File: src/rtl/flappy_pkg.sv
// rtl/flappy_pkg.sv - shared types and constants for the flappy game blocks
// Holds the coordinate/score types, the scheduler state encoding, the default
// screen width with the pipe start positions, and the BCD increment helper.
package flappy_pkg;

   typedef logic [10:0] coord_t;
   typedef logic [11:0] bcd3_t;

   typedef enum logic [1:0] {
      READY = 2'd0,
      RUN   = 2'd1,
      HALT  = 2'd2
   } sched_state_e;

   localparam int     SCREEN_W      = 640;
   localparam coord_t PIPE1_START_X = coord_t'(SCREEN_W / 2 - 1);
   localparam coord_t PIPE1_START_Y = 11'd250;
   localparam coord_t PIPE2_START_X = coord_t'(SCREEN_W - 1);
   localparam coord_t PIPE2_START_Y = 11'd200;

   // Increment a 3-digit BCD value with carry; 999 holds.
   function automatic bcd3_t bcd_inc(input bcd3_t v);
      bcd3_t r;
      r = v;
      if (v != 12'h999) begin
         if (v[3:0] != 4'd9) begin
            r[3:0] = v[3:0] + 4'd1;
         end else begin
            r[3:0] = 4'd0;
            if (v[7:4] != 4'd9) begin
               r[7:4] = v[7:4] + 4'd1;
            end else begin
               r[7:4]  = 4'd0;
               r[11:8] = v[11:8] + 4'd1;
            end
         end
      end
      return r;
   endfunction

endpackage

File: src/rtl/pipe_scheduler_bcd_score_counter.sv
// rtl/pipe_scheduler_bcd_score_counter.sv - saturating 3-digit BCD score counter
// Ports: clk, reset (sync, active-high), clear (sync zero), inc (count one),
//        count (12-bit {hundreds, tens, ones}).
import flappy_pkg::*;

module bcd_score_counter (
   input  logic  clk,
   input  logic  reset,
   input  logic  clear,
   input  logic  inc,
   output bcd3_t count
);

   always_ff @(posedge clk) begin
      if (reset || clear) begin
         count <= 12'h000;
      end else if (inc) begin
         count <= bcd_inc(count);
      end
   end

endmodule

File: src/rtl/pipe_scheduler.sv
// rtl/pipe_scheduler.sv - pipe obstacle movement, respawn and score keeping
// Ports: game_clk, reset (sync, active-high), restart (level, back to READY),
//        enable (play enable); pipe1_x/y, pipe2_x/y (11-bit position / gap y),
//        score_bcd (3-digit BCD), score_tick (pulse per point),
//        respawn ([0]=pipe1, [1]=pipe2 pulses), running (high in RUN).
import flappy_pkg::*;

module pipe_scheduler #(
   parameter int          SCREEN_W  = flappy_pkg::SCREEN_W,
   parameter int          SPEED     = 1,
   parameter int          BIRD_X    = 100,
   parameter int          GAP_MIN   = 120,
   parameter int          GAP_RANGE = 240,
   parameter logic [15:0] LFSR_SEED = 16'hACE1
) (
   input  logic         game_clk,
   input  logic         reset,
   input  logic         restart,
   input  logic         enable,
   output coord_t       pipe1_x,
   output coord_t       pipe1_y,
   output coord_t       pipe2_x,
   output coord_t       pipe2_y,
   output bcd3_t        score_bcd,
   output logic         score_tick,
   output logic [1:0]   respawn,
   output logic         running
);

   localparam coord_t SPEED_C     = coord_t'(SPEED);
   localparam coord_t BIRD_C      = coord_t'(BIRD_X);
   localparam coord_t GAP_MIN_C   = coord_t'(GAP_MIN);
   localparam coord_t GAP_RANGE_C = coord_t'(GAP_RANGE);
   localparam coord_t RESPAWN_X   = coord_t'(SCREEN_W - 1);
   localparam coord_t P1_X0       = coord_t'(SCREEN_W / 2 - 1);

   sched_state_e state, state_next;
   logic [15:0]  lfsr;
   logic         pending;
   logic         move;
   logic         resp1, resp2, sc1, sc2, inc, pending_next;
   coord_t       p1_x_nxt, p2_x_nxt;

   // Values above the range wrap back to the bottom so every byte maps to a gap.
   function automatic coord_t gap_y(input logic [7:0] r);
      coord_t rv;
      rv = {3'b000, r};
      return (rv <= GAP_RANGE_C) ? GAP_MIN_C + rv : GAP_MIN_C + rv - GAP_RANGE_C - 11'd1;
   endfunction

   always_comb begin
      state_next = state;
      case (state)
         READY:   if (enable)  state_next = RUN;
         RUN:     if (!enable) state_next = HALT;
         HALT:    state_next = HALT;
         default: state_next = READY;
      endcase
      if (restart) state_next = READY;
   end

   // Movement is tied to the next state so the entering edge already moves.
   assign move = (state_next == RUN);

   // Compare before subtracting so x never wraps below zero.
   assign resp1    = move && (pipe1_x < SPEED_C);
   assign resp2    = move && (pipe2_x < SPEED_C);
   assign p1_x_nxt = resp1 ? RESPAWN_X : (move ? pipe1_x - SPEED_C : pipe1_x);
   assign p2_x_nxt = resp2 ? RESPAWN_X : (move ? pipe2_x - SPEED_C : pipe2_x);
   assign sc1      = move && !resp1 && (pipe1_x > BIRD_C) && (p1_x_nxt <= BIRD_C);
   assign sc2      = move && !resp2 && (pipe2_x > BIRD_C) && (p2_x_nxt <= BIRD_C);

   // One point per cycle; any second concurrent event is deferred one cycle.
   assign inc          = !restart && (sc1 || sc2 || pending);
   assign pending_next = (sc1 && sc2) || (pending && (sc1 || sc2));

   always_ff @(posedge game_clk) begin
      if (reset) begin
         lfsr <= LFSR_SEED;
      end else begin
         lfsr <= {lfsr[14:0], lfsr[15] ^ lfsr[13] ^ lfsr[12] ^ lfsr[10]};
      end

      if (reset || restart) begin
         state      <= READY;
         running    <= 1'b0;
         pipe1_x    <= P1_X0;
         pipe1_y    <= PIPE1_START_Y;
         pipe2_x    <= RESPAWN_X;
         pipe2_y    <= PIPE2_START_Y;
         pending    <= 1'b0;
         score_tick <= 1'b0;
         respawn    <= 2'b00;
      end else begin
         state      <= state_next;
         running    <= (state_next == RUN);
         pipe1_x    <= p1_x_nxt;
         pipe2_x    <= p2_x_nxt;
         if (resp1) pipe1_y <= gap_y(lfsr[7:0]);
         if (resp2) pipe2_y <= gap_y(lfsr[15:8]);
         pending    <= pending_next;
         score_tick <= inc;
         respawn    <= {resp2, resp1};
      end
   end

   bcd_score_counter u_score (
      .clk   (game_clk),
      .reset (reset),
      .clear (restart),
      .inc   (inc),
      .count (score_bcd)
   );

endmodule
File: config.mk
export PLATFORM = asap7
export DESIGN_NAME = pipe_scheduler
export DESIGN_NICKNAME = d
export VERILOG_FILES = /design/src/rtl/flappy_pkg.sv /design/src/rtl/pipe_scheduler_bcd_score_counter.sv /design/src/rtl/pipe_scheduler.sv
export SDC_FILE = /design/constraint.sdc
export NUM_CORES = 1
export LEC_CHECK = 0
export BUFFER_PORTS_ARGS = -buffer_cell BUFx2_ASAP7_75t_R
export CAP_MARGIN = 20
export CORE_MARGIN = 1
export CORE_UTILIZATION = 53
export CORNER = BC
export CTS_BUF_LIST = BUFx8_ASAP7_75t_R
export DETAILED_ROUTE_END_ITERATION = 6
export PLACE_DENSITY = 0.76
export SKIP_CTS_REPAIR_TIMING = 1
export SLEW_MARGIN = 20
export SYNTH_ARGS = -nofsm -noshare
export SYNTH_HDL_FRONTEND = slang
export SYNTH_HIERARCHICAL = 1
export SYNTH_MINIMUM_KEEP_SIZE = 0
export SYNTH_SLANG_ARGS = --single-unit
File: constraint.sdc
# times in ps, capacitances in fF
create_clock -name game_clk -period 450 [get_ports game_clk]
set_clock_uncertainty 15 [all_clocks]
set_input_delay 135 -clock game_clk [delete_from_list [all_inputs] [get_ports game_clk]]
set_output_delay 135 -clock game_clk [all_outputs]
set_load 2 [all_outputs]
File: asap7_excerpts/config.mk
# Some lines of asap7/config.mk
# The design's config.mk overrides what is set with ?=.
export DONT_USE_CELLS          = *x1p*_ASAP7* *xp*_ASAP7*
export DONT_USE_CELLS          += SDF* ICG*
export IO_PLACER_H             ?= M4
export IO_PLACER_V             ?= M5
export MIN_ROUTING_LAYER       ?= M2
export MIN_CLK_ROUTING_LAYER   ?= M4
export MAX_ROUTING_LAYER       ?= M7
File: asap7_excerpts/tech.lef
# Some lines of asap7/lef/asap7_tech_1x_201209.lef
LAYER M1
  TYPE ROUTING ;
  DIRECTION VERTICAL ;
  PITCH 0.036 ;
  WIDTH 0.018 ;
END M1
LAYER M2
  TYPE ROUTING ;
  DIRECTION HORIZONTAL ;
  WIDTH 0.018 ;
  PITCH 0.045 0.036 ;
END M2
LAYER M3
  TYPE ROUTING ;
  DIRECTION VERTICAL ;
  PITCH 0.036 ;
  WIDTH 0.018 ;
END M3
LAYER M4
  TYPE ROUTING ;
  DIRECTION HORIZONTAL ;
  PITCH 0.048 ;
  WIDTH 0.024 ;
END M4
LAYER M5
  TYPE ROUTING ;
  DIRECTION VERTICAL ;
  PITCH 0.048 ;
  WIDTH 0.024 ;
END M5
LAYER M6
  TYPE ROUTING ;
  DIRECTION HORIZONTAL ;
  PITCH 0.064 ;
  WIDTH 0.032 ;
END M6
LAYER M7
  TYPE ROUTING ;
  DIRECTION VERTICAL ;
  PITCH 0.064 ;
  WIDTH 0.032 ;
  TYPE ROUTING ;
  DIRECTION VERTICAL ;
END M7
# Some lines of asap7/lef/asap7sc7p5t_28_R_1x_220121a.lef
SITE asap7sc7p5t
  CLASS CORE ;
  SIZE 0.054 BY 0.270 ;
END asap7sc7p5t
File: asap7_excerpts/setRC.tcl
# Some lines of asap7/setRC.tcl
# Resistance in kohm and capacitance in fF, per um of wire. Final timing uses extracted values instead.
set_layer_rc -layer M2 -resistance 4.62311E-02 -capacitance 1.84542E-01
set_layer_rc -layer M3 -resistance 3.63251E-02 -capacitance 1.53955E-01
set_layer_rc -layer M4 -resistance 2.03083E-02 -capacitance 1.89434E-01
set_layer_rc -layer M5 -resistance 1.93005E-02 -capacitance 1.71593E-01
set_layer_rc -layer M6 -resistance 1.18619E-02 -capacitance 1.76146E-01
set_layer_rc -layer M7 -resistance 1.25311E-02 -capacitance 1.47030E-01
set_wire_rc -signal -resistance 3.23151E-02 -capacitance 1.73323E-01
set_wire_rc -clock -resistance 5.13971E-02 -capacitance 1.44549E-01
File: asap7_excerpts/cells.lib
/* Parts of the Liberty data used for synthesis and timing (excerpt, values as in the source). It
   holds, for a selection of cell families, the type with the most total area after synthesis of the
   first run. Some cells of the worst setup path after layout of the first run are included. Some of
   that path's arcs have their delay table, in full. Further tables are examples, with their first
   few index points only. Units and nominal conditions, the same in each file, are given once. Other
   cells, attributes and tables are omitted. */
/* asap7/lib/NLDM/asap7sc7p5t_AO_RVT_FF_nldm_211120.lib.gz */
library (asap7sc7p5t_AO_RVT_FF_nldm_211120) {
  delay_model : table_lookup;
  capacitive_load_unit (1,ff);
  leakage_power_unit : "1pW";
  time_unit : "1ps";
  voltage_unit : "1V";
  nom_temperature : 0;
  nom_voltage : 0.77;
  operating_conditions (PVT_0P77V_0C) {
    process : 1;
    temperature : 0;
    voltage : 0.77;
  }
  lu_table_template (delay_template_7x7_x1) {
    variable_1 : input_net_transition;
    variable_2 : total_output_net_capacitance;
  }
  cell (AOI21x1_ASAP7_75t_R) {
    area : 0.11664;
    pin (Y) {
      direction : output;
      function : "(!A1 * !B) + (!A2 * !B)";
      timing () {
        related_pin : "A1";
        timing_sense : negative_unate;
        timing_type : combinational;
        cell_fall (delay_template_7x7_x1) {
          index_1 ("5, 10, 20, 40, 80, 160, 320");
          index_2 ("0.36, 0.72, 1.44, 2.88, 5.76, 11.52, 23.04");
          values ( \
            "5.51302, 6.27538, 7.81533, 10.717, 16.4825, 28.006, 50.8797", \
            "6.77372, 7.69023, 9.24866, 12.1756, 17.986, 29.4438, 52.3248", \
            "8.44254, 9.59539, 11.6772, 15.1407, 21.0177, 32.4802, 55.4342", \
            "10.4824, 11.9973, 14.7353, 19.315, 26.7816, 38.7361, 61.7303", \
            "13.1093, 15.0136, 18.5546, 24.4104, 34.1951, 49.7309, 74.2689", \
            "16.2209, 18.8144, 23.2146, 30.9291, 43.7946, 63.9627, 95.6894", \
            "19.7663, 23.1971, 29.0165, 39.1292, 55.4806, 82.2676, 123.431" \
          );
        }
      }
    }
    pin (A1) {
      direction : input;
      capacitance : 1.23979;
      rise_capacitance : 1.22328;
      fall_capacitance : 1.23979;
    }
    pin (A2) {
      direction : input;
      capacitance : 1.08977;
      rise_capacitance : 1.08884;
      fall_capacitance : 1.08977;
    }
    pin (B) {
      direction : input;
      capacitance : 1.24162;
      rise_capacitance : 1.24162;
      fall_capacitance : 1.23913;
    }
  }
}
/* asap7/lib/NLDM/asap7sc7p5t_INVBUF_RVT_FF_nldm_220122.lib.gz */
library (asap7sc7p5t_INVBUF_RVT_FF_nldm_211120) {
  cell (INVx1_ASAP7_75t_R) {
    area : 0.04374;
    leakage_power () {
      value : 32.6162;
    }
    pin (Y) {
      direction : output;
      function : "!A";
    }
    pin (A) {
      direction : input;
      capacitance : 0.683716;
      rise_capacitance : 0.683678;
      fall_capacitance : 0.683716;
    }
  }
}
/* asap7/lib/NLDM/asap7sc7p5t_SIMPLE_RVT_FF_nldm_211120.lib.gz */
library (asap7sc7p5t_SIMPLE_RVT_FF_nldm_250407) {
  lu_table_template (delay_template_7x7) {
    variable_1 : input_net_transition;
    variable_2 : total_output_net_capacitance;
  }
  cell (AND2x2_ASAP7_75t_R) {
    area : 0.08748;
    pin (Y) {
      direction : output;
      function : "(A * B)";
      timing () {
        related_pin : "B";
        timing_sense : positive_unate;
        timing_type : combinational;
        cell_rise (delay_template_7x7) {
          index_1 ("5, 10, 20, 40, 80, 160, 320");
          index_2 ("1.44, 2.88, 5.76, 11.52, 23.04, 46.08, 92.16");
          values ( \
            "14.5526, 17.064, 21.3821, 29.3052, 44.6323, 75.0805, 135.871", \
            "16.0074, 18.5079, 22.8394, 30.7643, 46.0984, 76.553, 137.348", \
            "18.674, 21.1732, 25.5252, 33.439, 48.7714, 79.2408, 140.036", \
            "22.2, 24.7497, 29.1523, 37.1895, 52.5519, 83.0027, 143.811", \
            "26.787, 29.3834, 33.8191, 41.8233, 57.2419, 87.7866, 148.593", \
            "32.2677, 35.0826, 39.6322, 47.6557, 62.9111, 93.4601, 154.605", \
            "38.3376, 41.5458, 46.4652, 54.6509, 69.957, 100.328, 161.188" \
          );
        }
      }
    }
    pin (A) {
      direction : input;
      capacitance : 0.565527;
      rise_capacitance : 0.565527;
      fall_capacitance : 0.554236;
    }
    pin (B) {
      direction : input;
      capacitance : 0.577011;
      rise_capacitance : 0.576139;
      fall_capacitance : 0.577011;
    }
  }
  cell (NAND2x1_ASAP7_75t_R) {
    area : 0.08748;
    cell_leakage_power : 73.0228;
    leakage_power () {
      value : 73.0228;
    }
    pin (Y) {
      direction : output;
      function : "(!A) + (!B)";
    }
    pin (A) {
      direction : input;
      capacitance : 1.07898;
      rise_capacitance : 1.07898;
      fall_capacitance : 1.04531;
    }
    pin (B) {
      direction : input;
      capacitance : 1.08055;
      rise_capacitance : 1.07894;
      fall_capacitance : 1.08055;
    }
  }
  cell (XNOR2x2_ASAP7_75t_R) {
    area : 0.16038;
    cell_leakage_power : 154.365;
    leakage_power () {
      value : 154.365;
    }
    pin (Y) {
      direction : output;
      function : "(A * B) + (!A * !B)";
    }
    pin (A) {
      direction : input;
      capacitance : 1.08224;
      rise_capacitance : 1.07583;
      fall_capacitance : 1.08224;
    }
    pin (B) {
      direction : input;
      capacitance : 1.01434;
      rise_capacitance : 1.01434;
      fall_capacitance : 0.918217;
    }
  }
}
/* asap7/lib/NLDM/asap7sc7p5t_SEQ_RVT_FF_nldm_220123.lib */
library (asap7sc7p5t_SEQ_RVT_FF_nldm_220123) {
  power_lut_template (passive_power_template_7x1) {
    variable_1 : input_transition_time;
  }
  cell (DFFHQNx1_ASAP7_75t_R) {
    area : 0.2916;
    leakage_power () {
      value : 150.698;
    }
    pin (QN) {
      direction : output;
      function : "IQN";
    }
    pin (CLK) {
      direction : input;
      capacitance : 0.52201;
      rise_capacitance : 0.517449;
      fall_capacitance : 0.52201;
      internal_power () {
        when : "(!D * !QN)";
        fall_power (passive_power_template_7x1) {
          index_1 ("5, 10, 20");
          values ( \
            "0.729938, 0.724046, 0.718802" \
          );
        }
      }
    }
    pin (D) {
      direction : input;
      capacitance : 0.62135;
      rise_capacitance : 0.62135;
      fall_capacitance : 0.619256;
    }
    ff (IQN,IQNN) {
      clocked_on : "CLK";
      next_state : "!D";
    }
  }
}
# --- Cells and area after synthesis of the first run, for the excerpt's cell types ---
synth_cell_usage:
  columns: ["cell", "count", "total_area_um2"]
  rows:
  - ["DFFHQNx1", 74, 21.578]
  - ["XNOR2x2", 22, 3.528]
  - ["NAND2x1", 33, 2.887]
  - ["INVx1", 65, 2.843]
  - ["AND2x2", 25, 2.187]
  - ["AOI21x1", 8, 0.933]
  - ["types not in the excerpt (32)", 197, 20.120]
  - ["all cells", 424, 54.077]

# --- Slew, load and delay along the final worst setup path of the first run ---
# With extracted wires. A load is pins plus wire; the timer also models wire resistance, so a delay can differ from the table's value at that load.
layout_path_start:
  path_type: "in2reg"
  input_arrival_ps: 135.0
layout_arcs:
  columns: ["cell", "arc", "edges", "input_wire_delay_ps", "input_transition_ps", "load_fF", "cell_delay_ps"]
  rows:
  - ["BUFx2", "A->Y", "rise->rise", 0.0, 0.1, 1.42, 11.3]
  - ["AND2x2", "B->Y", "rise->rise", 0.1, 7.5, 6.95, 23.3]
  - ["AND5x2", "C->Y", "rise->rise", 0.9, 25.7, 3.74, 34.6]
  - ["BUFx3", "A->Y", "rise->rise", 0.4, 19.2, 6.02, 20.2]
  - ["AOI21x1", "A1->Y", "rise->fall", 0.4, 15.7, 1.87, 11.6]
  - ["NAND2x1", "B->Y", "fall->rise", 0.1, 17.9, 0.72, 9.6]
  - ["AND5x1", "C->Y", "rise->rise", 0.1, 10.9, 2.18, 33.0]
  - ["OR3x1", "C->Y", "rise->rise", 0.4, 20.5, 1.24, 16.3]
  - ["AND2x2", "B->Y", "rise->rise", 0.0, 10.1, 8.16, 25.5]
  - ["INVx3", "A->Y", "rise->fall", 1.2, 29.9, 2.81, 9.1]
  - ["OR5x1", "E->Y", "fall->fall", 0.1, 11.4, 4.46, 45.4]
  - ["OA21x2", "A2->Y", "fall->fall", 0.3, 32.0, 0.79, 23.0]
  - ["OA21x2", "A2->Y", "fall->fall", 0.1, 7.3, 0.76, 16.4]
layout_path_end:
  arrival_time_ps: 418.3
  required_time_ps: 470.7
  path_slack_ps: 52.4

==> results by group, run 1 <==
STA
  • Worst hold slack: 20.11 ps
  • Final setup viols: 0
  • Number of hold violations in the final report: 0
  • Slew HR: 0.7941
  • Final worst-path cycle share: 0.8835
  • Unrepaired setup endpoints after global routing: no
  • Max-slew violation count: 0
  • Worst-margin pin slew: 65.88 ps
  • FMAX: 2515 MHz
  • Setup tns final: 0 ps
  • Minimum clock period: 397.6 ps

Global route
  • Via count of the first global-routing pass: 3576
  • Largest net degree at the start of global routing: 27
  • Global Route Usage Sum: 0.08020
  • Global-route wire length before repair: 1566 um
  • GR Overflow Total: 0

Worst setup path
  • Crit-path slowest cell: OR5x1
  • Critical path class: in -> reg
  • Cells along the critical path: BUFx2 -> AND2x2 -> AND5x2 -> BUFx3 -> AOI21x1 -> NAND2x1 -> AND5x1 -> OR3x1 -> AND2x2 -> INVx3 -> OR5x1 -> OA21x2 -> OA21x2
  • Max incr delay on CP: 45 ps
  • Worst-path maximum fanout: 9
  • Startpoint Class: input port
  • Required time worst endpoint: 471 ps
  • Worst EP arrival: 418 ps
  • CP Capture Type: flop
  • Worst path bufs/invs: 3
  • Family with the most delay on the worst path: simple AND/OR/NAND/NOR gates

Clock network
  • CTS max path bufs: 2
  • TritonCTS Buffers: 9
  • Clock latency on the worst-skew pair: 40 ps
  • Root Buffer Master: BUFx8
  • CTS sink count: 74
  • H-tree Lvls: 3
  • CTS tree: built
  • Worst-path clk slew: 12 ps

Finish
  • Fin nets: 492
  • Most frequent cells in the layout: DFFHQNx1 (74), INVx1 (67), BUFx2 (59), NAND2x1 (33), AND3x1 (26)
  • End-of-flow core utilization: 0.6177
  • Most common cell after layout, fill and taps aside: DFFHQNx1
  • Share of cells above drive strength 1: 0.3577
  • P&R area growth vs syn: 14.61%
  • Ant. Diodes: 0
  • Final Cell Area: 61.98 sq um

Routing
  • Starting DRT DRC Count: 81
  • Routed Antenna Nets: 0
  • Pre-Repair DR Iteration Count: 4
  • Vias per inst: 6.505
  • M2 wire length: 365 um
  • # DRC: 0
  • Routed wire length: 926 um
  • WL M3: 445 um
  • Total number of vias: 3682
  • Routed M4 length: 82 um
  • Routed WL per cell: 1.636 um

Logic synthesis
  • Synth Cell Area: 54.08 sq um
  • Mean Syn Cell Area: 0.1275 sq um
  • Mapped Cells: 424
  • Synth Warn #: 33
  • Netlist cell types: 38
  • #FFs+latches synth: 74
  • Seq/Total Area, Yosys: 0.3990
  • Synth Flop Type: DFFHQNx1
  • Async SR Flop Fraction: 0

Power and ir drop
  • Comb power frac: 0.072
  • Leak: 0.04167 uW
  • VDD IR-drop max: 2.534 mV
  • Internal: 373.4 uW
  • Sw Pwr: 110.4 uW
  • Part of the power in registers: 0.537
  • Switching Fraction: 0.2282
  • Clk pwr share: 0.391
  • P per Cell Area: 7807 nW/um^2

Placement
  • Port bufs: 59
  • Final GP Congestion: 0.5437
  • Dpl cell area: 59.95 sq um
  • Final HPWL DP: 713.3 um

Floorplanning
  • Core footprint: 100.3 sq um
  • Die width: 12.10 um
  • Row cnt: 37
  • Boundary pin count: 64
  • Initial Utilization: 0.5389
  • Die ar.: 146.4 sq um
  • Die Ht: 12.10 um

Min path
  • Worst Hold Class: reg -> reg

Outcome
  • Status: finished clean

Flow run
  • Max Cap Viol: 0
-- area by class of cell --
cell class	instances	area, sq um
Timing Repair Buffer	64	4.739
Sequential cell	74	21.58
Multi-Input combinational cell	261	27.80
Fill cell	539	38.36
Tap cell	74	2.158
Inverter	74	3.499
Clock buffer	10	1.750
Tie cell	4	0.1750
Clock inverter	5	0.2770
-- power by group through the flow --
stage                     clock network, uW  logic, uW  registers (uW)
after global placement                    0       34.5             267
after detailed placement                  0       34.7             268
after floorplan                           0       32.6             266
final                                   189       34.7             260
after global routing                    199       36.3             260
after CTS                               192       34.8             260
-- synth_stat cells (2+ instances only) --
cell type / number / area, sq um
OR5x1: 3 / 0.3499
AO32x1: 10 / 1.166
XOR2x2: 4 / 0.6415
INVx1: 65 / 2.843
AO21x1: 17 / 1.487
INVx4: 3 / 0.2624
AOI211x1: 6 / 1.050
AND5x1: 8 / 0.9331
AO21x2: 2 / 0.2041
NOR2x1: 18 / 1.575
XNOR2x2: 22 / 3.528
OR4x1: 7 / 0.7144
AND4x2: 2 / 0.2333
AOI21x1: 8 / 0.9331
OA211x2: 6 / 0.6998
INVx2: 3 / 0.1750
AND2x2: 25 / 2.187
AND4x1: 10 / 1.021
OAI21x1: 7 / 0.8165
AO22x1: 2 / 0.2624
INVx3: 3 / 0.2187
DFFHQNx1: 74 / 21.58
OR2x2: 10 / 0.8748
OR3x1: 14 / 1.225
NAND2x1: 33 / 2.887
AND3x1: 26 / 2.274
OAI22x1: 2 / 0.2916
BUFx2: 11 / 0.8019
OA21x2: 14 / 1.429
-- stage by stage --
stage / power, uW / cells / worst slack (ps)
2_1_floorplan: 298.5 / 427 / 22.68
3_3_place_gp: 302.0 / 551 / 10.86
3_5_place_dp: 302.2 / 551 / 7.410
4_1_cts: 486.9 / 566 / 55.55
5_1_grt: 495.8 / 566 / 46.75
6_report: 483.9 / 566 / 52.41
-- path summary, 6_finish.rpt --
| kind | start | endpoint | slack, ps | cells after the start |
|---|---|---|---|---|
| worst min register to register | pipe2_y[8]$_SDFFE_PP0P_ | pipe2_y[8]$_SDFFE_PP0P_ | 20 | 1 |
| worst max-delay path | enable | u_score/count[5]$_SDFFE_PP0P_ | 52 | 13 |
| worst min-delay path | pipe2_y[8]$_SDFFE_PP0P_ | pipe2_y[8]$_SDFFE_PP0P_ | 20 | 1 |
| worst max register to register | pipe1_x[0]$_SDFF_PP1_ | u_score/count[5]$_SDFFE_PP0P_ | 97 | 12 |
-- logic make-up (layout without fill, tap and decap cells) --
logic type / after synthesis / in the layout / share of synthesized area
AOI/OAI and AO/OA: 76 / 76 / 0.1626
adders and majority gates: 1 / 1 / 0.002427
buffers and inverters: 88 / 153 / 0.08601
and+or+nand+nor: 158 / 158 / 0.2720
xor gates and xnor gates: 26 / 26 / 0.07711
DFF: 74 / 74 / 0.3990
other: 1 / 4 / 0.0008088
-- flip-flops by register name (all words and copies together), names as in the netlist, 2 cells and up --
register,cells
pipe1_x,11
pipe1_y,9
u_score/count,12
respawn,2
lfsr,16
pipe2_x,11
pipe2_y,9
-- routing by layer --
metal,track usage,vias up,part of all wire
M1,-,1538,-
M2,0.1701,1941,0.39
M3,0.1594,163,0.48
M4,0.03215,40,0.089
M5,0.03130,0,0.036
M6,0,0,0
M7,0,-,0
(Power assumes the default switching activity.)
==> run 2: changes to the inputs <==
--- a/config.mk
+++ b/config.mk
@@ -9,3 +9,3 @@
 export CAP_MARGIN = 20
-export CORE_MARGIN = 1
+export CORE_MARGIN = 1.2
 export CORE_UTILIZATION = 53
==> constraint.sdc (replaced) <==
# times in ps, capacitances in fF
create_clock -name game_clk -period 450 [get_ports game_clk]
set_clock_uncertainty 15 [all_clocks]
set_input_delay 67.5 -clock game_clk [delete_from_list [all_inputs] [get_ports game_clk]]
set_output_delay 67.5 -clock game_clk [all_outputs]
set_load 2 [all_outputs]
==> results by group, run 2 (synthesis results as in run 1) <==
Power and ir drop
  • Clk pwr share: 0.405 (+0.014)
  • Leak: 0.04150 uW (-0.40%)
  • Comb power frac: 0.068 (-0.004)
  • Part of the power in registers: 0.526 (-0.011)
  • P per Cell Area: 8001 nW/um^2 (+2.5%)
  • Total power draw: 493.9 uW (+2.1%)
  • Switching Fraction: 0.2256 (-0.002593)
  • VDD IR-drop max: 2.306 mV (-9.0%)
  • Internal: 382.4 uW (+2.4%)
  • Sw Pwr: 111.4 uW (+0.91%)

STA
  • Number of hold violations in the final report: 0 (unchanged)
  • FMAX: 2729 MHz (+8.5%)
  • Setup tns final: 0 ps (unchanged)
  • Worst hold slack: 20.50 ps (+0.3868 ps)
  • Final setup viols: 0 (unchanged)
  • Final worst-path cycle share: 0.8142 (-0.06930)
  • Minimum clock period: 366.4 ps (-31.18 ps)
  • Worst-margin pin slew: 67.06 ps (+1.175 ps)
  • Slew HR: 0.7904 (-0.003672)
  • Setup ws final: 83.59 ps (+31.18 ps)
  • Max-slew violation count: 0 (unchanged)
  • Unrepaired setup endpoints after global routing: no

Min path
  • Worst Hold Class: reg -> reg
  • Hold Startpoint: pipe2_y[5]$_SDFFE_PP0P_

Worst setup path
  • Worst r2r src: pipe1_x[0]$_SDFF_PP1_
  • Crit path from: pipe1_x[0]$_SDFF_PP1_
  • Startpoint Class: flop
  • Critical path endpoint: u_score/count[6]$_SDFFE_PP0P_
  • Worst-path maximum fanout: 11 (+2)
  • Crit-path slowest cell: DFFHQNx1
  • CP Capture Type: flop
  • FF-to-FF End: u_score/count[6]$_SDFFE_PP0P_
  • Required time worst endpoint: 472 ps (about the same)
  • Max incr delay on CP: 49 ps (+4 ps)
  • Crit path top cell by count: OR3x1
  • Cells along the critical path: AND4x2 -> AND5x2 -> AND3x1 -> XNOR2x2 -> AND5x1 -> OR3x1 -> AND2x2 -> INVx3 -> OR5x1 -> OR3x1 -> AO21x1
  • R2R depth: 11 (-1)
  • Worst EP arrival: 388 ps (-30 ps)
  • Critical path class: reg -> reg
  • R2R Setup Slk: 84 ps (-13 ps)

Routing
  • WL M3: 434 um (-2.5%)
  • Routed Antenna Nets: 0 (unchanged)
  • Routed wire length: 916 um (-1.1%)
  • Routed WL per cell: 1.633 um (-0.20%)
  • # DRC: 0 (unchanged)
  • Starting DRT DRC Count: 64 (-21%)
  • Vias per inst: 6.494 (-0.18%)
  • Total number of vias: 3643 (-1.1%)
  • Pre-Repair DR Iteration Count: 4 (unchanged)
  • M2 wire length: 356 um (-2.5%)
  • Routed M4 length: 89 um (+8.5%)

Clock network
  • Clock latency on the worst-skew pair: 40 ps (about the same)
  • CTS sink count: 74 (unchanged)
  • H-tree Lvls: 3 (unchanged)
  • CTS tree: built
  • Root Buffer Master: BUFx8
  • CTS max path bufs: 2 (unchanged)
  • Worst-path clk slew: 11 ps (about the same)
  • TritonCTS Buffers: 9 (unchanged)

Floorplanning
  • Initial Utilization: 0.5539 (+0.01497)
  • Core footprint: 97.63 sq um (-2.7%)
  • Boundary pin count: 64 (unchanged)
  • Die ar.: 156.3 sq um (+6.7%)
  • Row cnt: 36 (-2.7%)
  • Die Ht: 12.50 um (+3.3%)
  • Die width: 12.50 um (+3.3%)

Finish
  • Ant. Diodes: 0 (unchanged)
  • P&R area growth vs syn: 14.16%
  • Top flop regs: lfsr (16), u_score/count (12)
  • Most common cell after layout, fill and taps aside: DFFHQNx1
  • Fillers: 497 (-7.8%)
  • Largest reg by FF count: lfsr
  • Most frequent cells in the layout: DFFHQNx1 (74), INVx1 (68), BUFx2 (59), NAND2x1 (33), AND3x1 (26)
  • Fin nets: 488 (-0.81%)
  • Share of cells above drive strength 1: 0.3517 (-0.005985)
  • Max FFs per register: 16 (unchanged)
  • Final Cell Area: 61.73 sq um (-0.40%)

Placement
  • Dpl ws: 56.11 ps (+48.70 ps)
  • Final GP Congestion: 0.5163 (-5.0%)
  • Port bufs: 59 (unchanged)
  • Dpl cell area: 59.54 sq um (-0.68%)
  • Final HPWL DP: 714.3 um (+0.14%)

Global route
  • Via count of the first global-routing pass: 3559 (-0.48%)
  • GR Overflow Total: 0 (unchanged)
  • Largest net degree at the start of global routing: 17 (-37%)
  • Global-route wire length before repair: 1521 um (-2.9%)
  • Global Route Usage Sum: 0.07412 (-0.006078)

Flow run
  • Max Cap Viol: 0 (unchanged)

Outcome
  • Status: finished clean
[run 2: critical path: cells and delay by family (launching register included)]
kind	cells	cell delay [ps]
AO/OA/AOI/OAI	1	16
XOR/XNOR	1	23
buffers and inverters	1	9
flip-flops	1	49
AND/OR/NAND/NOR	8	246
[run 2: worst min-delay path by stage]
| stage | cells after the start | slack [ps] | to |
|---|---|---|---|
| floorplan | 1 | 19 | pipe2_y[8]$_SDFFE_PP0P_ |
| global placement | 1 | 20 | pipe2_y[8]$_SDFFE_PP0P_ |
| detailed placement | 1 | 20 | pipe2_y[8]$_SDFFE_PP0P_ |
| CTS | 1 | 21 | pipe2_y[5]$_SDFFE_PP0P_ |
| global route | 1 | 22 | pipe2_y[1]$_SDFFE_PP0P_ |
| finish | 1 | 21 | pipe2_y[5]$_SDFFE_PP0P_ |
[run 2: power by group through the flow]
stage	Combinational, uW	Clock (uW)	Sequential (uW)
after CTS	33.9	203	260
after detailed placement	33.8	0	268
after global routing	35.5	210	260
final	33.8	200	260
after floorplan	32.6	0	266
after global placement	33.6	0	268
[run 2: layout make-up]
| cell class | count | area (sq um) | share of cell area |
|---|---|---|---|
| Tie cell | 4 | 0.1750 | 0.002834 |
| Timing Repair Buffer | 60 | 4.389 | 0.07109 |
| Clock inverter | 5 | 0.2624 | 0.004251 |
| Sequential cell | 74 | 21.58 | 0.3496 |
| Multi-Input combinational cell | 261 | 27.80 | 0.4504 |
| Clock buffer | 11 | 1.925 | 0.03118 |
| Inverter | 74 | 3.499 | 0.05668 |
| Tap cell | 72 | 2.100 | 0.03401 |
[run 2: stage by stage]
| step | util | cells |
|---|---|---|
| global placement | 0.6099 | 545 |
| finish | 0.6323 | 561 |
| global route | 0.6323 | 561 |
| floorplan | - | 427 |
| detailed placement | 0.6099 | 545 |
| CTS | 0.6323 | 561 |
[run 2: routing by layer]
layer | part of all wire | vias to the layer above | track usage
M1 | - | 1531 | -
M2 | 0.39 | 1892 | 0.1518
M3 | 0.47 | 181 | 0.1510
M4 | 0.097 | 39 | 0.03180
M5 | 0.037 | 0 | 0.02687
M6 | 0 | 0 | 0
M7 | 0 | - | 0
==> run 3: changes to the inputs <==
- ABC_AREA: unset -> 1
- PLACE_DENSITY: 0.76 -> 0.78
- clock period: 450 -> 300 ps (I/O delays scaled with it)
==> results by group, run 3 <==
Logic synthesis
  • Synth Warn #: 33 (unchanged)
  • Seq/Total Area, Yosys: 0.3407 (-0.05833)
  • Netlist cell types: 36 (-5.3%)
  • Synth top area cells: DFFHQNx1 (34%), NAND2x1 (9.1%), NOR2x1 (7.9%), AOI21x1 (6.4%), INVx1 (5.2%)
  • Yosys top cell area share: 0.3407 (-0.05833)
  • Mean Syn Cell Area: 0.1247 sq um (-2.2%)
  • Async SR Flop Fraction: 0 (unchanged)
  • Synth Cell Area: 63.34 sq um (+17%)
  • Count leader, synth: INVx1
  • Mapped Cells: 508 (+20%)
  • Synth area leader: DFFHQNx1
  • Synth Flop Type: DFFHQNx1
  • Synth cell count leaders: INVx1 (75), DFFHQNx1 (74), NAND2x1 (66)
  • #FFs+latches synth: 74 (unchanged)

Floorplanning
  • Die width: 13.33 um (+6.6%)
  • Boundary pin count: 64 (unchanged)
  • Row cnt: 39 (+8.3%)
  • Die ar.: 177.7 sq um (+14%)
  • Core footprint: 114.3 sq um (+17%)
  • Die Ht: 13.33 um (+6.6%)
  • Initial Utilization: 0.5542 (about the same)

Finish
  • Largest reg by FF count: lfsr
  • Most frequent cells in the layout: INVx1 (74), DFFHQNx1 (73), NAND2x1 (64), BUFx2 (59), NOR2x1 (56)
  • Fin nets: 618 (+27%)
  • Fillers: 605 (+22%)
  • FF/Latch Area: 21.59 sq um (about the same)
  • Top flop regs: lfsr (16), u_score/count (12)
  • End-of-flow core utilization: 0.6608 (+0.02848)
  • Most common cell after layout, fill and taps aside: INVx1
  • Multi-input gate area: 36.11 sq um (+30%)
  • P&R area growth vs syn: 19.24%
  • Final cell count without fillers: 696 (+24%)
  • Share of cells above drive strength 1: 0.3657 (+0.01396)
  • Final Cell Area: 75.52 sq um (+22%)
  • Ant. Diodes: 0 (unchanged)
  • Max FFs per register: 16 (unchanged)

STA
  • FMAX: 3442 MHz (+26%)
  • Final setup viols: 0 (unchanged)
  • Slew HR: 0.6705 (-0.1199)
  • Max-slew violation count: 0 (unchanged)
  • Final worst-path cycle share: 0.9683 (+0.1541)
  • Worst hold slack: 19.42 ps (-1.080 ps)
  • Unrepaired setup endpoints after global routing: yes
  • Minimum clock period: 290.5 ps (-75.90 ps)
  • Number of hold violations in the final report: 0 (unchanged)
  • Worst-margin pin slew: 105.4 ps (+38.37 ps)

Outcome
  • Status: finished clean

Global route
  • Global Route Usage Sum: 0.07898 (+0.004857)
  • Via count of the first global-routing pass: 4228 (+19%)
  • GR Overflow Total: 0 (unchanged)
  • Global-route wire length before repair: 1881 um (+24%)
  • Largest net degree at the start of global routing: 17 (unchanged)

Placement
  • Placed cell count: 676 (+24%)
  • Final GP Congestion: 0.5539 (+7.3%)
  • Port bufs: 59 (unchanged)
  • Dpl cell area: 72.55 sq um (+22%)
  • Final HPWL DP: 885.8 um (+24%)

Worst setup path
  • Worst-path maximum fanout: 6 (-5)
  • Crit path top cell by count: AOI21x1
  • Critical path class: reg -> reg
  • Cells along the critical path: BUFx3 -> NAND3x2 -> NOR3x1 -> NOR2x1 -> NAND2x1 -> NOR2x1 -> NOR2x2 -> NOR3x2 -> NOR2x2 -> AOI21x1 -> INVx2 -> AOI21x1 -> BUFx6f -> NAND2x1 -> AOI21x1
  • Max incr delay on CP: 42 ps (-7 ps)
  • Worst EP arrival: 303 ps (-85 ps)
  • CP Capture Type: flop
  • Crit-path slowest cell: DFFHQNx1
  • Required time worst endpoint: 313 ps (-159 ps)
  • Startpoint Class: flop

Power and ir drop
  • Total power draw: 748.8 uW (+52%)
  • P per Cell Area: 9915 nW/um^2 (+24%)
  • VDD IR-drop max: 6.794 mV (+190%)
  • Leak: 0.05161 uW (+24%)

Routing
  • Routed wire length: 1115 um (+22%)
  • Total number of vias: 4403 (+21%)
  • Vias per inst: 6.326 (-2.6%)
  • Routed WL per cell: 1.602 um (-1.9%)
  • # DRC: 0 (unchanged)
  • Starting DRT DRC Count: 95 (+48%)
  • Routed Antenna Nets: 0 (unchanged)
  • Pre-Repair DR Iteration Count: 3 (-1)

Clock network
  • TritonCTS Buffers: 9 (unchanged)
  • CTS tree: built
  • Root Buffer Master: BUFx8
  • H-tree Lvls: 3 (unchanged)
  • Clock latency on the worst-skew pair: 41 ps (about the same)
  • Worst-path clk slew: 13 ps (about the same)
  • CTS sink count: 74 (unchanged)
  • CTS max path bufs: 2 (unchanged)

Flow run
  • Max Cap Viol: 0 (unchanged)

Min path
  • Worst Hold Class: reg -> reg
==> run 3: cell types whose count changed in the layout (fill, tap and decap cells not counted), sizes merged, moves of 10 or more <==
| cell | delta |
|---|---|
| NOR2 | +50 |
| NAND2 | +38 |
| OAI21 | +16 |
| NAND3 | +11 |
| AOI21 | +27 |
| XOR2 | +13 |
| INV | +13 |
| AO32 | -10 |
| AND2 | -20 |
| BUF | +51 |
| XNOR2 | -16 |
| OR3 | -14 |
==> run 3: final timing paths <==
kind                    startpoint                       endpoint  slack [ps]  cells after the start
min reg2reg    lfsr[14]$_SDFF_PP0_            lfsr[15]$_SDFF_PP1_          19                      1
min            lfsr[14]$_SDFF_PP0_            lfsr[15]$_SDFF_PP1_          19                      1
max          pipe1_x[3]$_SDFF_PP1_  u_score/count[3]$_SDFFE_PP0P_           9                     15
max reg2reg  pipe1_x[3]$_SDFF_PP1_  u_score/count[3]$_SDFFE_PP0P_           9                     15
==> run 3: kinds of logic after synthesis <==
| family | synth area share |
|---|---|
| AND/OR/NAND/NOR | 0.3244 |
| buffers and inverters | 0.09530 |
| AO/OA/AOI/OAI | 0.1802 |
| flip-flops | 0.3407 |
| XOR/XNOR | 0.05870 |
| other | 0.0006906 |
==> run 3: stage by stage <==
stage,TNS (ps),setup WS [ps]
after global routing,-9.278,-1.886
after detailed placement,-27.65,-4.144
after floorplan,0,0.6093
after global placement,-0.04838,-0.04838
after CTS,0,3.194
final,0,9.496
==> run 3: critical path, delay by kind of cell (launching register included) <==
family                 cells  cell delay, ps
AOI/OAI and AO/OA          3              43
buffers and inverters      3              49
DFF                        1              42
and+or+nand+nor            9             124
==> run 3: metal layers <==
metal / routed length (um) / up-vias / global-route usage
M2: 449 / 2384 / 0.1778
M1: - / 1793 / -
M4: 88 / 39 / 0.02573
M3: 544 / 187 / 0.1578
M7: 0 / - / 0
M6: 0 / 0 / 0
M5: 32 / 0 / 0.02327
==> run 3: layout make-up <==
class	instances	area share
Sequential cell	74	0.2859
Timing Repair Buffer	113	0.1230
Clock buffer	9	0.02085
Tap cell	78	0.03012
Inverter	86	0.05405
Tie cell	4	0.002317
Multi-Input combinational cell	326	0.4782
Clock inverter	6	0.005598
==> run 3: power breakdown <==
group / internal (uW) / switching (uW)
logic: 34.9 / 37.8
clock network: 145 / 143
registers: 379 / 9.81
